File: src/rtl/input_debouncer_pkg.sv
// Shared types and parameter defaults for the input debouncer.
package input_debouncer_pkg;

  localparam int unsigned SyncStagesDefault     = 2;
  localparam int unsigned DebounceCyclesDefault = 4;
  localparam int unsigned CntWidthDefault       = 8;

  typedef enum logic [1:0] {
    StLowStable,
    StWaitHigh,
    StHighStable,
    StWaitLow
  } deb_state_e;

endpackage

File: src/rtl/input_debouncer_sync_chain.sv
// Multi-flop synchronizer bringing an asynchronous level into the clk domain.
module sync_chain #(
  parameter int unsigned STAGES = 2
) (
  input  logic clk,
  input  logic rst,
  input  logic d,
  output logic q
);

  logic [STAGES-1:0] sync_q;

  always_ff @(posedge clk) begin
    if (rst) begin
      sync_q <= '0;
    end else begin
      sync_q <= {sync_q[STAGES-2:0], d};
    end
  end

  assign q = sync_q[STAGES-1];

endmodule

File: src/rtl/input_debouncer.sv
// Debounces a glitchy asynchronous input into a registered level with edge pulses
// and a saturating count of accepted rising edges.
module input_debouncer
  import input_debouncer_pkg::*;
#(
  parameter int unsigned SYNC_STAGES     = SyncStagesDefault,
  parameter int unsigned DEBOUNCE_CYCLES = DebounceCyclesDefault,
  parameter int unsigned CNT_WIDTH       = CntWidthDefault
) (
  input  logic                 clk,
  input  logic                 rst,
  input  logic                 din,
  input  logic                 clr_count,
  output logic                 level,
  output logic                 rise,
  output logic                 fall,
  output logic [CNT_WIDTH-1:0] rise_count,
  output logic                 cnt_sat
);

  localparam int unsigned StableW = ($clog2(DEBOUNCE_CYCLES) > 0) ? $clog2(DEBOUNCE_CYCLES) : 1;
  localparam logic [StableW-1:0]   StableLast = StableW'(DEBOUNCE_CYCLES - 1);
  localparam logic [StableW-1:0]   StableOne  = StableW'(1);
  localparam logic [CNT_WIDTH-1:0] CntMax     = '1;

  logic din_s;

  sync_chain #(
    .STAGES(SYNC_STAGES)
  ) u_sync (
    .clk(clk),
    .rst(rst),
    .d  (din),
    .q  (din_s)
  );

  deb_state_e         state_q, state_d;
  logic [StableW-1:0] stable_q, stable_d;
  logic               level_q, level_d;
  logic               rise_q, rise_d;
  logic               fall_q, fall_d;

  always_comb begin
    state_d  = state_q;
    stable_d = stable_q;
    level_d  = level_q;
    rise_d   = 1'b0;
    fall_d   = 1'b0;
    unique case (state_q)
      StLowStable: begin
        if (din_s) begin
          state_d  = StWaitHigh;
          stable_d = StableOne;
        end
      end
      StWaitHigh: begin
        if (!din_s) begin
          state_d  = StLowStable;
          stable_d = '0;
        end else if (stable_q == StableLast) begin
          state_d  = StHighStable;
          stable_d = '0;
          level_d  = 1'b1;
          rise_d   = 1'b1;
        end else begin
          stable_d = stable_q + 1'b1;
        end
      end
      StHighStable: begin
        if (!din_s) begin
          state_d  = StWaitLow;
          stable_d = StableOne;
        end
      end
      StWaitLow: begin
        if (din_s) begin
          state_d  = StHighStable;
          stable_d = '0;
        end else if (stable_q == StableLast) begin
          state_d  = StLowStable;
          stable_d = '0;
          level_d  = 1'b0;
          fall_d   = 1'b1;
        end else begin
          stable_d = stable_q + 1'b1;
        end
      end
      default: begin
        state_d  = StLowStable;
        stable_d = '0;
      end
    endcase
  end

  always_ff @(posedge clk) begin
    if (rst) begin
      state_q  <= StLowStable;
      stable_q <= '0;
      level_q  <= 1'b0;
      rise_q   <= 1'b0;
      fall_q   <= 1'b0;
    end else begin
      state_q  <= state_d;
      stable_q <= stable_d;
      level_q  <= level_d;
      rise_q   <= rise_d;
      fall_q   <= fall_d;
    end
  end

  logic [CNT_WIDTH-1:0] cnt_q, cnt_d;
  logic                 sat_q, sat_d;

  // Counts the registered rise pulse, so the count lags the pulse by one cycle.
  always_comb begin
    cnt_d = cnt_q;
    sat_d = sat_q;
    if (clr_count) begin
      cnt_d = '0;
      sat_d = 1'b0;
    end else if (rise_q && (cnt_q != CntMax)) begin
      cnt_d = cnt_q + 1'b1;
      if (cnt_q == (CntMax - 1'b1)) begin
        sat_d = 1'b1;
      end
    end
  end

  always_ff @(posedge clk) begin
    if (rst) begin
      cnt_q <= '0;
      sat_q <= 1'b0;
    end else begin
      cnt_q <= cnt_d;
      sat_q <= sat_d;
    end
  end

  assign level      = level_q;
  assign rise       = rise_q;
  assign fall       = fall_q;
  assign rise_count = cnt_q;
  assign cnt_sat    = sat_q;

endmodule

File: config.mk
export PLATFORM = asap7
export DESIGN_NAME = input_debouncer
export DESIGN_NICKNAME = d
export VERILOG_FILES = /design/src/rtl/input_debouncer_pkg.sv /design/src/rtl/input_debouncer_sync_chain.sv /design/src/rtl/input_debouncer.sv
export SDC_FILE = /design/constraint.sdc
export NUM_CORES = 1
export LEC_CHECK = 0
export ABC_CLOCK_PERIOD_IN_PS = 310
export BUFFER_PORTS_ARGS = -buffer_cell BUFx2_ASAP7_75t_R
export CAP_MARGIN = 20
export CORE_MARGIN = 3
export CORE_UTILIZATION = 53
export CORNER = BC
export CTS_CLUSTER_SIZE = 16
export DETAILED_ROUTE_END_ITERATION = 12
export PLACE_DENSITY = 0.86
export SLEW_MARGIN = 20
export SYNTH_ARGS = -nofsm -noshare
export SYNTH_HDL_FRONTEND = slang
export SYNTH_SLANG_ARGS = --single-unit
export TNS_END_PERCENT = 50
File: constraint.sdc
# times in ps, capacitances in fF
create_clock -name clk -period 310 [get_ports clk]
set_input_delay 62 -clock clk [delete_from_list [all_inputs] [get_ports clk]]
set_output_delay 62 -clock clk [all_outputs]
set_load 1 [all_outputs]
==> impl_results.md, run 1 <==
* Status: completed
* Final setup fails at 0
* Initial DRC Count at 19
* Largest net degree at the start of global routing at 10
* Setup TNS Final at 0 ps
* Max H-tree Level at 1
* Worst reg-to-reg path cell count at 4
* GPL Wtd Cong at 0.454
* Tcrit/Tclk final at 0.605
* Clk buf depth at 2
* Worst VDD drop at 3340 uV
* Hold Vio Cnt, Final at 0
* Slew Viols, Final at 0
* Die width at 10.6 um
* Grt total ovfl at 0
* Worst hold path startpoint: u_sync.sync_q[0]$_SDFF_PP0_
* Detailed Routing Iterations Pass 1 at 2
* Antenna-violating nets left at 0
* Type of the most critical hold path: reg -> reg
* Psw at 0.0293 mW
* Syn Inst Count at 84
* Int Power at 0.104 mW
* CTS root buffer: BUFx2
* Share of layout cells above drive strength 1 at 0.376
* Minimum clock period at 188 ps
* Synth area leader: DFFHQNx1
* First-pass GRT wire length at 315 um
* Footprint of the multi-input gates at 5.16 sq um
* RSZ-0062 raised after global routing: false
* Latest clock arrival within the worst-skew pair at 32 ps
* # diodes at 0
* CTS tree: built
* DR DRC count at 0
* Yosys Warn Count at 1
* Sink Count at 18
* MaxCap Viol Count at 0
* Die Height at 10.6 um
* Core area at 19.8 sq um
* Sequential cell area at 5.25 sq um
* Clk pin slew, worst setup/hold paths at 21 ps
* Vias per cell at 5.55
* Ports at 16
* Reg2reg start: rise_count[1]$_SDFFE_PP0P_
* Net Count, Synth at 88
* Ys async rst share at 0
* Seq pwr share at 0.667
* Post CTS Setup Buffer Count at 0
* Largest cells by area after synthesis: DFFHQNx1 (46%), INVx1 (5.8%), XNOR2x2 (4.3%)
* GRT Total Usage at 0.0221
* WS Path Type: reg -> out
* FMAX at 5330 MHz
* Nets at 107
* Largest stage delay, worst path at 56 ps
* Mapped Area at 11.3 sq um
* Hold Path Stages at 1
* R2R setup slack at 157 ps
* Skew final at 2.23 ps
* Netlist cell types at 24
* FF+latch count, synth at 18
* Hold-fix buffers, CTS at 0
* Static leakage at 7.90 nW
* FILL cells at 92
* Die Area at 113 sq um
* Hold Path Sink: u_sync.sync_q[1]$_SDFF_PP0_
* CP cell instances: INVx1 -> BUFx2
* Post-cts sizing count at 0
* Cell family with most CP delay: flip-flops
* Fin cells at 133
* Vias in the first global route at 702
* CP Launch Type: flop
* Power per cell area at 9860 nW/um^2
* WL/cell at 1.52 um
* Core Rows at 16
* Total CTS buffers at 3
* Worst EP arrival at 126 ps
* Worst-Margin Slew at 47.4 ps
* DP Cell Count at 130
* CP endpoint kind: primary output
* Clock network fraction of total power at 0.290
* CP Buf/Inv Count at 2
* Pwr Total at 0.133 mW
* Synthesized area per cell at 0.135 sq um
* PortBufs at 15
* Register area share after synthesis at 0.464
* Starting Density at 0.571
* Worst Path Required at 248 ps
* Area growth from synthesis to layout at 19.2%
* R2r endpoint: rise_count[2]$_SDFFE_PP0P_
* Drt total wl at 202 um
* Post-synth top area share at 0.464
* Logic pwr share at 0.043
* Main synth FF type: DFFHQNx1
* CP max FO at 5
* Sw Ratio at 0.220
* Slew HR at 0.852
* Hpwl dp at 172 um
* DR vias at 738
* Slowest cell on crit path: DFFHQNx1
==> worst max-delay path by stage <==
stage,startpoint,to,slack (ps),depth (start not counted)
after floorplan,rise_count[1]$_SDFFE_PP0P_,rise_count[2]$_SDFFE_PP0P_,159,4
after global placement,rise_count[1]$_SDFFE_PP0P_,rise_count[2]$_SDFFE_PP0P_,155,4
after detailed placement,rise_count[1]$_SDFFE_PP0P_,rise_count[0]$_SDFFE_PP0P_,153,4
after CTS,rise_count[1]$_SDFFE_PP0P_,rise_count[1],122,2
after global routing,rise_count[1]$_SDFFE_PP0P_,rise_count[1],117,2
final,rise_count[1]$_SDFFE_PP0P_,rise_count[1],122,2
==> power groups by stage <==
stage	clock [mW]	sequential [mW]	combinational, mW
4_1_cts	0.0387	0.0888	0.00571
5_1_grt	0.0413	0.0888	0.00596
6_report	0.0385	0.0888	0.00572
3_3_place_gp	0	0.0923	0.00559
2_1_floorplan	0	0.0922	0.00450
3_5_place_dp	0	0.0923	0.00570
==> logic make-up after synthesis <==
family,share of synthesized area
xor gates and xnor gates,0.0567
AOI/OAI and AO/OA,0.144
DFF,0.464
and+or+nand+nor,0.255
buffers and inverters,0.0799
==> cells in the final DEF (no fill, tap or decap) <==
cell	n
XOR2x2	1
INVx1	15
AO21x1	4
NAND3x1	1
OA211x2	3
AND3x2	1
OR4x1	4
OR5x1	1
NOR2x1	4
AND5x1	1
AND4x2	1
XNOR2x2	3
AOI211x1	1
OR3x1	5
OA21x2	4
INVx2	3
AND3x1	4
NAND2x1	2
DFFHQNx1	18
NOR3x2	1
BUFx2	18
AOI21x1	2
AND2x2	3
OAI21x1	1
==> layer usage <==
layer  global-route usage  wire length (um)  vias up
M1                      -                 -      313
M2                 0.0483                84      375
M3                 0.0376                89       37
M4                 0.0115                14       13
M5                 0.0112                13        0
M6                      0                 0        0
M7                      0                 0        -
==> worst register-to-register path: cells and delay by family (launching register included) <==
kind | cells | stage delay, ps
simple gates | 4 | 91
flops | 1 | 56
==> per-stage QoR <==
| stage | hold WS, ps | instance area (sq um) | util | worst slack (ps) |
|---|---|---|---|---|
| 2_1_floorplan | 32.8 | 11.3 | - | 159 |
| 3_3_place_gp | 33.8 | 13.3 | 0.669 | 155 |
| 3_5_place_dp | 34.6 | 13.3 | 0.669 | 153 |
| 4_1_cts | 34.5 | 13.5 | 0.680 | 122 |
| 5_1_grt | 35.1 | 13.5 | 0.680 | 117 |
| 6_report | 34.6 | 13.5 | 0.680 | 122 |
==> flip-flops by register name, summed over array words and instances, names as in the netlist <==
signal / count
fall: 1
state_q: 2
u_sync.sync_q: 2
level: 1
stable_q: 2
rise: 1
cnt_sat: 1
rise_count: 8
==> Yosys cell counts, drive strengths merged, types with 2 or more instances <==
cell,count
NAND2,2
XNOR2,3
AND3,5
NOR2,4
AND2,3
OR4,4
AOI21,2
AO21,4
OA211,3
DFFHQN,18
OR3,5
INV,18
OA21,4
==> area by class of cell <==
class | instances | area share
multi-input cells | 47 | 0.383
clock buffers | 3 | 0.0162
well taps | 32 | 0.0692
inverters | 18 | 0.0616
flip-flops and latches | 18 | 0.389
repair buffers | 15 | 0.0811
(Power assumes the default switching activity.)
==> run 2: changes to the inputs <==
--- a/config.mk
+++ b/config.mk
@@ -5,15 +5,15 @@
 export SDC_FILE = /design/constraint.sdc
 export NUM_CORES = 1
 export LEC_CHECK = 0
-export ABC_CLOCK_PERIOD_IN_PS = 310
+export ABC_CLOCK_PERIOD_IN_PS = 155
 export BUFFER_PORTS_ARGS = -buffer_cell BUFx2_ASAP7_75t_R
 export CAP_MARGIN = 20
 export CORE_MARGIN = 3
-export CORE_UTILIZATION = 53
+export CORE_UTILIZATION = 48
 export CORNER = BC
 export CTS_CLUSTER_SIZE = 16
 export DETAILED_ROUTE_END_ITERATION = 12
-export PLACE_DENSITY = 0.86
+export PLACE_DENSITY = 0.82
 export SLEW_MARGIN = 20
 export SYNTH_ARGS = -nofsm -noshare
 export SYNTH_HDL_FRONTEND = slang
==> constraint.sdc (replaced) <==
# times in ps, capacitances in fF
create_clock -name clk -period 155 [get_ports clk]
set_input_delay 31 -clock clk [delete_from_list [all_inputs] [get_ports clk]]
set_output_delay 31 -clock clk [all_outputs]
set_load 1 [all_outputs]
==> run 2 against run 1 <==
Against the previous run: via count rose by 11%; critical path depth up 1; hold slack worse by 30 ps; die area is 4.5% higher; global-route usage up 0.060 points; clock power grew to 2.6 times the previous value; cell count increased by 8.3%; critical path type unchanged; critical endpoint is now rise_count[2]; largest power group unchanged; highest routed layer unchanged.
==> impl_results.md, run 2 (same netlist as run 1, synthesis figures left out) <==
* CTS tree: built
* Worst-Margin Slew at 43.0 ps (-4.47 ps)
* GPL Wtd Cong at 0.458 (+0.90%)
* Commonest non-fill, non-tap cell in the layout: DFFHQNx1
* MaxCap Viol Count at 0 (unchanged)
* R2r endpoint: rise_count[2]$_SDFFE_PP0P_
* Largest stage delay, worst path at 49 ps (-8 ps)
* Vias in the first global route at 769 (+9.5%)
* Hold Vio Cnt, Final at 0 (unchanged)
* Skew final at 2.46 ps (+0.228 ps)
* Static leakage at 9.22 nW (+17%)
* Power per cell area at 20,000 nW/um^2 (+100%)
* Hold-fix buffers, CTS at 0 (unchanged)
* Worst EP arrival at 121 ps (-4 ps)
* Worst VDD drop at 9420 uV (+180%)
* PortBufs at 15 (unchanged)
* CTS root buffer: BUFx2
* Drt total wl at 213 um (+5.4%)
* M4 WL at 21 um (+50%)
* Core area at 22.1 sq um (+11%)
* CP endpoint kind: primary output
* Clk buf depth at 2 (unchanged)
* Place WS at 6.11 ps (-147 ps)
* R2R setup slack at 7 ps (-150 ps)
* CP cell instances: BUFx3 -> INVx2 -> BUFx3
* CP max FO at 3 (-2)
* Pwr Total at 0.288 mW (+120%)
* GRT Total Usage at 0.0227 (+0.000598)
* Reg2reg start: rise_count[1]$_SDFFE_PP0P_
* Die width at 10.9 um (+2.2%)
* DR DRC count at 0 (unchanged)
* FMAX at 6560 MHz
* Commonest cells after routing, fill and taps aside: DFFHQNx1 (18), BUFx2 (17), INVx1 (14)
* DR WL M3 at 97 um (+9.0%)
* DRT M2 WL at 84 um (unchanged)
* Area growth from synthesis to layout at 27.2%
* Worst hold slack at 4.86 ps (-29.8 ps)
* Initial DRC Count at 10 (-9)
* Share of layout cells above drive strength 1 at 0.436 (+0.0601)
* Most used cell along the critical path: BUFx3
* Footprint of the multi-input gates at 5.16 sq um (unchanged)
* Worst Path Required at 124 ps (-124 ps)
* Max FFs per register at 8 (unchanged)
* Slew Viols, Final at 0 (unchanged)
* Ports at 16 (unchanged)
* Hpwl dp at 174 um (+1.2%)
* Die Height at 10.9 um (+2.2%)
* Vias per cell at 5.69 (+2.6%)
* Fin worst setup slack at 2.59 ps (-120 ps)
* Tcrit/Tclk final at 0.983
* Slowest cell on crit path: DFFHQNx1
* Latest clock arrival within the worst-skew pair at 33 ps (about the same)
* Sink Count at 18 (unchanged)
* Slew HR at 0.866 (+0.0140)
* Worst reg-to-reg path cell count at 5 (+1)
* Worst Setup EP: rise_count[2]
* WS Path Type: reg -> out
* Grt total ovfl at 0 (unchanged)
* Status: completed
* Final setup fails at 0 (unchanged)
* First-pass GRT wire length at 349 um (+11%)
* Core Rows at 17 (+1)
* DR vias at 820 (+11%)
* Clk pin slew, worst setup/hold paths at 24 ps (+3 ps)
* CP Launch Type: flop
* Total CTS buffers at 3 (unchanged)
* WL/cell at 1.48 um (-2.6%)
* Largest net degree at the start of global routing at 11 (+1)
* Starting Density at 0.513 (-0.0577)
* Die Area at 118 sq um (+4.5%)
* FILL cells at 125 (+36%)
* Type of the most critical hold path: in -> reg
* Nets at 115 (+7.5%)
* Max H-tree Level at 1 (unchanged)
* Sequential cell area at 5.25 sq um (unchanged)
* Detailed Routing Iterations Pass 1 at 2 (unchanged)
* Minimum clock period at 152 ps
* CP startpoint: rise_count[2]$_SDFFE_PP0P_
* Antenna-violating nets left at 0 (unchanged)
* Hold Path Stages at 2 (+1)
* # diodes at 0 (unchanged)
## run 2: metal layers
layer  part of all wire  track usage
M6                    0            0
M7                    0            0
M4                0.099       0.0145
M3                 0.46       0.0395
M5                0.042       0.0100
M2                 0.39       0.0476
## run 2: report_power, final
| part | switching, mW | total (mW) | internal [mW] |
|---|---|---|---|
| Clock | 0.0565 | 0.0983 | 0.0418 |
| Sequential | 0.00156 | 0.177 | 0.175 |
| Combinational | 0.00660 | 0.0128 | 0.00616 |
| Total | 0.0647 | 0.288 | 0.223 |
## run 2: critical path: cells and delay by family, from the launching register on
kind | cells | cell delay, ps
flip-flops | 1 | 49
buffers and inverters | 3 | 39
## run 2: worst min-delay path by stage
stage	from	slack, ps	to
2_1_floorplan	clr_count	27	rise_count[7]$_SDFFE_PP0P_
3_3_place_gp	u_sync.sync_q[0]$_SDFF_PP0_	33	u_sync.sync_q[1]$_SDFF_PP0_
3_5_place_dp	u_sync.sync_q[0]$_SDFF_PP0_	34	u_sync.sync_q[1]$_SDFF_PP0_
4_1_cts	clr_count	4	rise_count[7]$_SDFFE_PP0P_
5_1_grt	clr_count	5	rise_count[7]$_SDFFE_PP0P_
6_report	clr_count	5	rise_count[7]$_SDFFE_PP0P_
## run 2: metrics by stage
step | util | TNS [ps] | cells | instance area, sq um
2_1_floorplan | - | 0 | 84 | 11.3
3_3_place_gp | 0.628 | 0 | 138 | 13.9
3_5_place_dp | 0.628 | 0 | 138 | 13.9
4_1_cts | 0.648 | 0 | 143 | 14.3
5_1_grt | 0.652 | -0.382 | 144 | 14.4
6_report | 0.652 | 0 | 144 | 14.4
## run 2: layout make-up
cell class                      count  area share
Clock buffer                        4      0.0233
Inverter                           18      0.0588
Multi-Input combinational cell     47       0.359
Sequential cell                    18       0.365
Tap cell                           34      0.0689
Timing Repair Buffer               23       0.126
## run 2: repair_timing
action                                 CTS  global route
pin swaps                                0             0
endpoints found under the hold margin    0             0
setup buffers                            1             1
setup endpoints to repair                2             1
gates resized for setup                  1             1
==> run 3: changes to the inputs <==
--- a/config.mk
+++ b/config.mk
@@ -6,7 +6,7 @@
 export NUM_CORES = 1
 export LEC_CHECK = 0
 export ABC_CLOCK_PERIOD_IN_PS = 155
-export BUFFER_PORTS_ARGS = -buffer_cell BUFx2_ASAP7_75t_R
+export BUFFER_PORTS_ARGS = -buffer_cell BUFx4_ASAP7_75t_R
 export CAP_MARGIN = 20
 export CORE_MARGIN = 3
 export CORE_UTILIZATION = 48
@@ -14,7 +14,6 @@
 export CTS_CLUSTER_SIZE = 16
 export DETAILED_ROUTE_END_ITERATION = 12
 export PLACE_DENSITY = 0.82
-export SLEW_MARGIN = 20
 export SYNTH_ARGS = -nofsm -noshare
 export SYNTH_HDL_FRONTEND = slang
 export SYNTH_SLANG_ARGS = --single-unit
==> run 3 against run 2 <==
Against the previous run: register-to-register slack lost 2 ps; clock skew is essentially flat; cell count grew 1.4%; non-clock buffer count grew 2.
==> impl_results.md, run 3 (same netlist as run 1, synthesis figures left out) <==
* Max H-tree Level at 1 (unchanged)
* Worst Path Required at 183 ps (+59 ps)
* Slowest cell on crit path: DFFHQNx1
* Core area at 22.1 sq um (unchanged)
* Worst VDD drop at 7320 uV (-22%)
* Clk buf depth at 2 (unchanged)
* Tcrit/Tclk final at 0.968 (-0.0156)
* Static leakage at 10.1 nW (+9.9%)
* Grt total ovfl at 0 (unchanged)
* GPL Wtd Cong at 0.471 (+2.7%)
* Worst EP arrival at 178 ps (+56 ps)
* Hpwl dp at 180 um (+3.3%)
* Slew Viols, Final at 0 (unchanged)
* Sink Count at 18 (unchanged)
* WS Path Type: reg -> reg
* CP endpoint kind: flop
* Slew HR at 0.864 (-0.00199)
* Clk pin slew, worst setup/hold paths at 23 ps (about the same)
* Skew final at 2.49 ps (+0.0257 ps)
* CP max FO at 3 (unchanged)
* First-pass GRT wire length at 355 um (+1.7%)
* Commonest non-fill, non-tap cell in the layout: DFFHQNx1
* Antenna-violating nets left at 0 (unchanged)
* Hold Vio Cnt, Final at 0 (unchanged)
* Type of the most critical hold path: in -> reg
* Hold Path Sink: rise_count[7]$_SDFFE_PP0P_
* CP cell instances: BUFx3 -> NOR3x2 -> AND5x1 -> OR5x1 -> AND3x2
* Power per cell area at 19,100 nW/um^2 (-4.5%)
* Total CTS buffers at 3 (unchanged)
* Setup TNS Final at 0 ps (unchanged)
* CTS root buffer: BUFx2
* R2R setup slack at 5 ps (-2 ps)
* Starting Density at 0.513 (unchanged)
* Worst hold path startpoint: clr_count
* Status: completed
* Die width at 10.9 um (unchanged)
* Die Height at 10.9 um (unchanged)
* Commonest cells after routing, fill and taps aside: DFFHQNx1 (18), BUFx4 (14), INVx1 (12)
* Worst-Margin Slew at 43.6 ps (+0.638 ps)
* Minimum clock period at 150 ps (-2.41 ps)
* Drt total wl at 221 um (+3.8%)
* RSZ-0062 raised after global routing: false
* Initial DRC Count at 37 (+27)
* Reg2reg start: rise_count[2]$_SDFFE_PP0P_
* Hold Path Stages at 2 (unchanged)
* Die Area at 118 sq um (unchanged)
* WL/cell at 1.51 um (+2.3%)
* # diodes at 0 (unchanged)
* DR DRC count at 0 (unchanged)
* Area growth from synthesis to layout at 32.9%
* Vias in the first global route at 757 (-1.6%)
* Detailed Routing Iterations Pass 1 at 2 (unchanged)
* Nets at 117 (+1.7%)
* R2r endpoint: rise_count[2]$_SDFFE_PP0P_
* PortBufs at 15 (unchanged)
* Largest stage delay, worst path at 41 ps (-8 ps)
* Hold-fix buffers, CTS at 0 (unchanged)
* Core Rows at 17 (unchanged)
* Ports at 16 (unchanged)
* CTS tree: built
* Latest clock arrival within the worst-skew pair at 33 ps (about the same)
* Largest net degree at the start of global routing at 11 (unchanged)
* Final Instance Area at 15.0 sq um (+4.5%)
* Max FFs per register at 8 (unchanged)
* Worst reg-to-reg path cell count at 5 (unchanged)
* Placed Instance Area at 14.3 sq um (+3.2%)
* MaxCap Viol Count at 0 (unchanged)
* GRT Total Usage at 0.0229 (+0.000164)
* DR vias at 822 (+0.24%)
* FMAX at 6670 MHz (+1.6%)
* Final setup fails at 0 (unchanged)
* CP Launch Type: flop
* Share of layout cells above drive strength 1 at 0.464 (+0.0279)
* Vias per cell at 5.63 (-1.1%)
-- run 3: routing by layer --
metal | vias up | global-route usage | wire length, um
M3 | 39 | 0.0420 | 102
M4 | 10 | 0.0159 | 23
M5 | 0 | 0.00867 | 9
M2 | 439 | 0.0455 | 86
M7 | - | 0 | 0
M6 | 0 | 0 | 0
M1 | 334 | - | -
-- run 3: power breakdown --
part	switching [mW]	internal, mW
Sequential	0.00163	0.175
Clock	0.0546	0.0418
Combinational	0.00659	0.00720
-- run 3: worst max path at each step --
stage | start | cells after the start | endpoint | slack (ps)
after floorplan | rise_count[1]$_SDFFE_PP0P_ | 4 | rise_count[2]$_SDFFE_PP0P_ | 4
after global placement | rise_count[3]$_SDFFE_PP0P_ | 4 | rise_count[0]$_SDFFE_PP0P_ | 8
after detailed placement | rise_count[3]$_SDFFE_PP0P_ | 4 | rise_count[0]$_SDFFE_PP0P_ | 6
after CTS | rise_count[2]$_SDFFE_PP0P_ | 3 | rise_count[2] | 0.8
after global routing | rise$_SDFF_PP0_ | 2 | rise | 2
final | rise_count[2]$_SDFFE_PP0P_ | 5 | rise_count[2]$_SDFFE_PP0P_ | 5
-- run 3: timing repair --
| item | CTS | global route |
|---|---|---|
| resized for setup | 2 | 2 |
| endpoints found under the setup margin | 2 | 3 |
| setup buffers | 1 | 3 |
-- run 3: stage by stage --
step / utilization / hold WS (ps) / worst slack [ps] / power (mW) / cells
floorplan: - / 26.8 / 4.29 / 0.193 / 84
global placement: 0.648 / 33.1 / 8.17 / 0.198 / 138
detailed placement: 0.648 / 33.3 / 6.27 / 0.198 / 138
CTS: 0.668 / 7.50 / 0.808 / 0.288 / 143
global route: 0.681 / 7.74 / 1.50 / 0.294 / 146
finish: 0.681 / 7.94 / 5.00 / 0.287 / 146
-- run 3: cell type report --
cell class / instances / area [sq um]
timing repair buffer: 25 / 2.42
tap: 34 / 0.991
clock buffer: 4 / 0.335
sequential: 18 / 5.25
inverter: 18 / 0.875
fill: 126 / 7.03
multi-input combinational: 47 / 5.16
-- run 3: critical path: cells and delay by family (launching register included) --
kind / cells / cell delay [ps]
simple gates: 4 / 85
flops: 1 / 41
buf+inv: 1 / 18
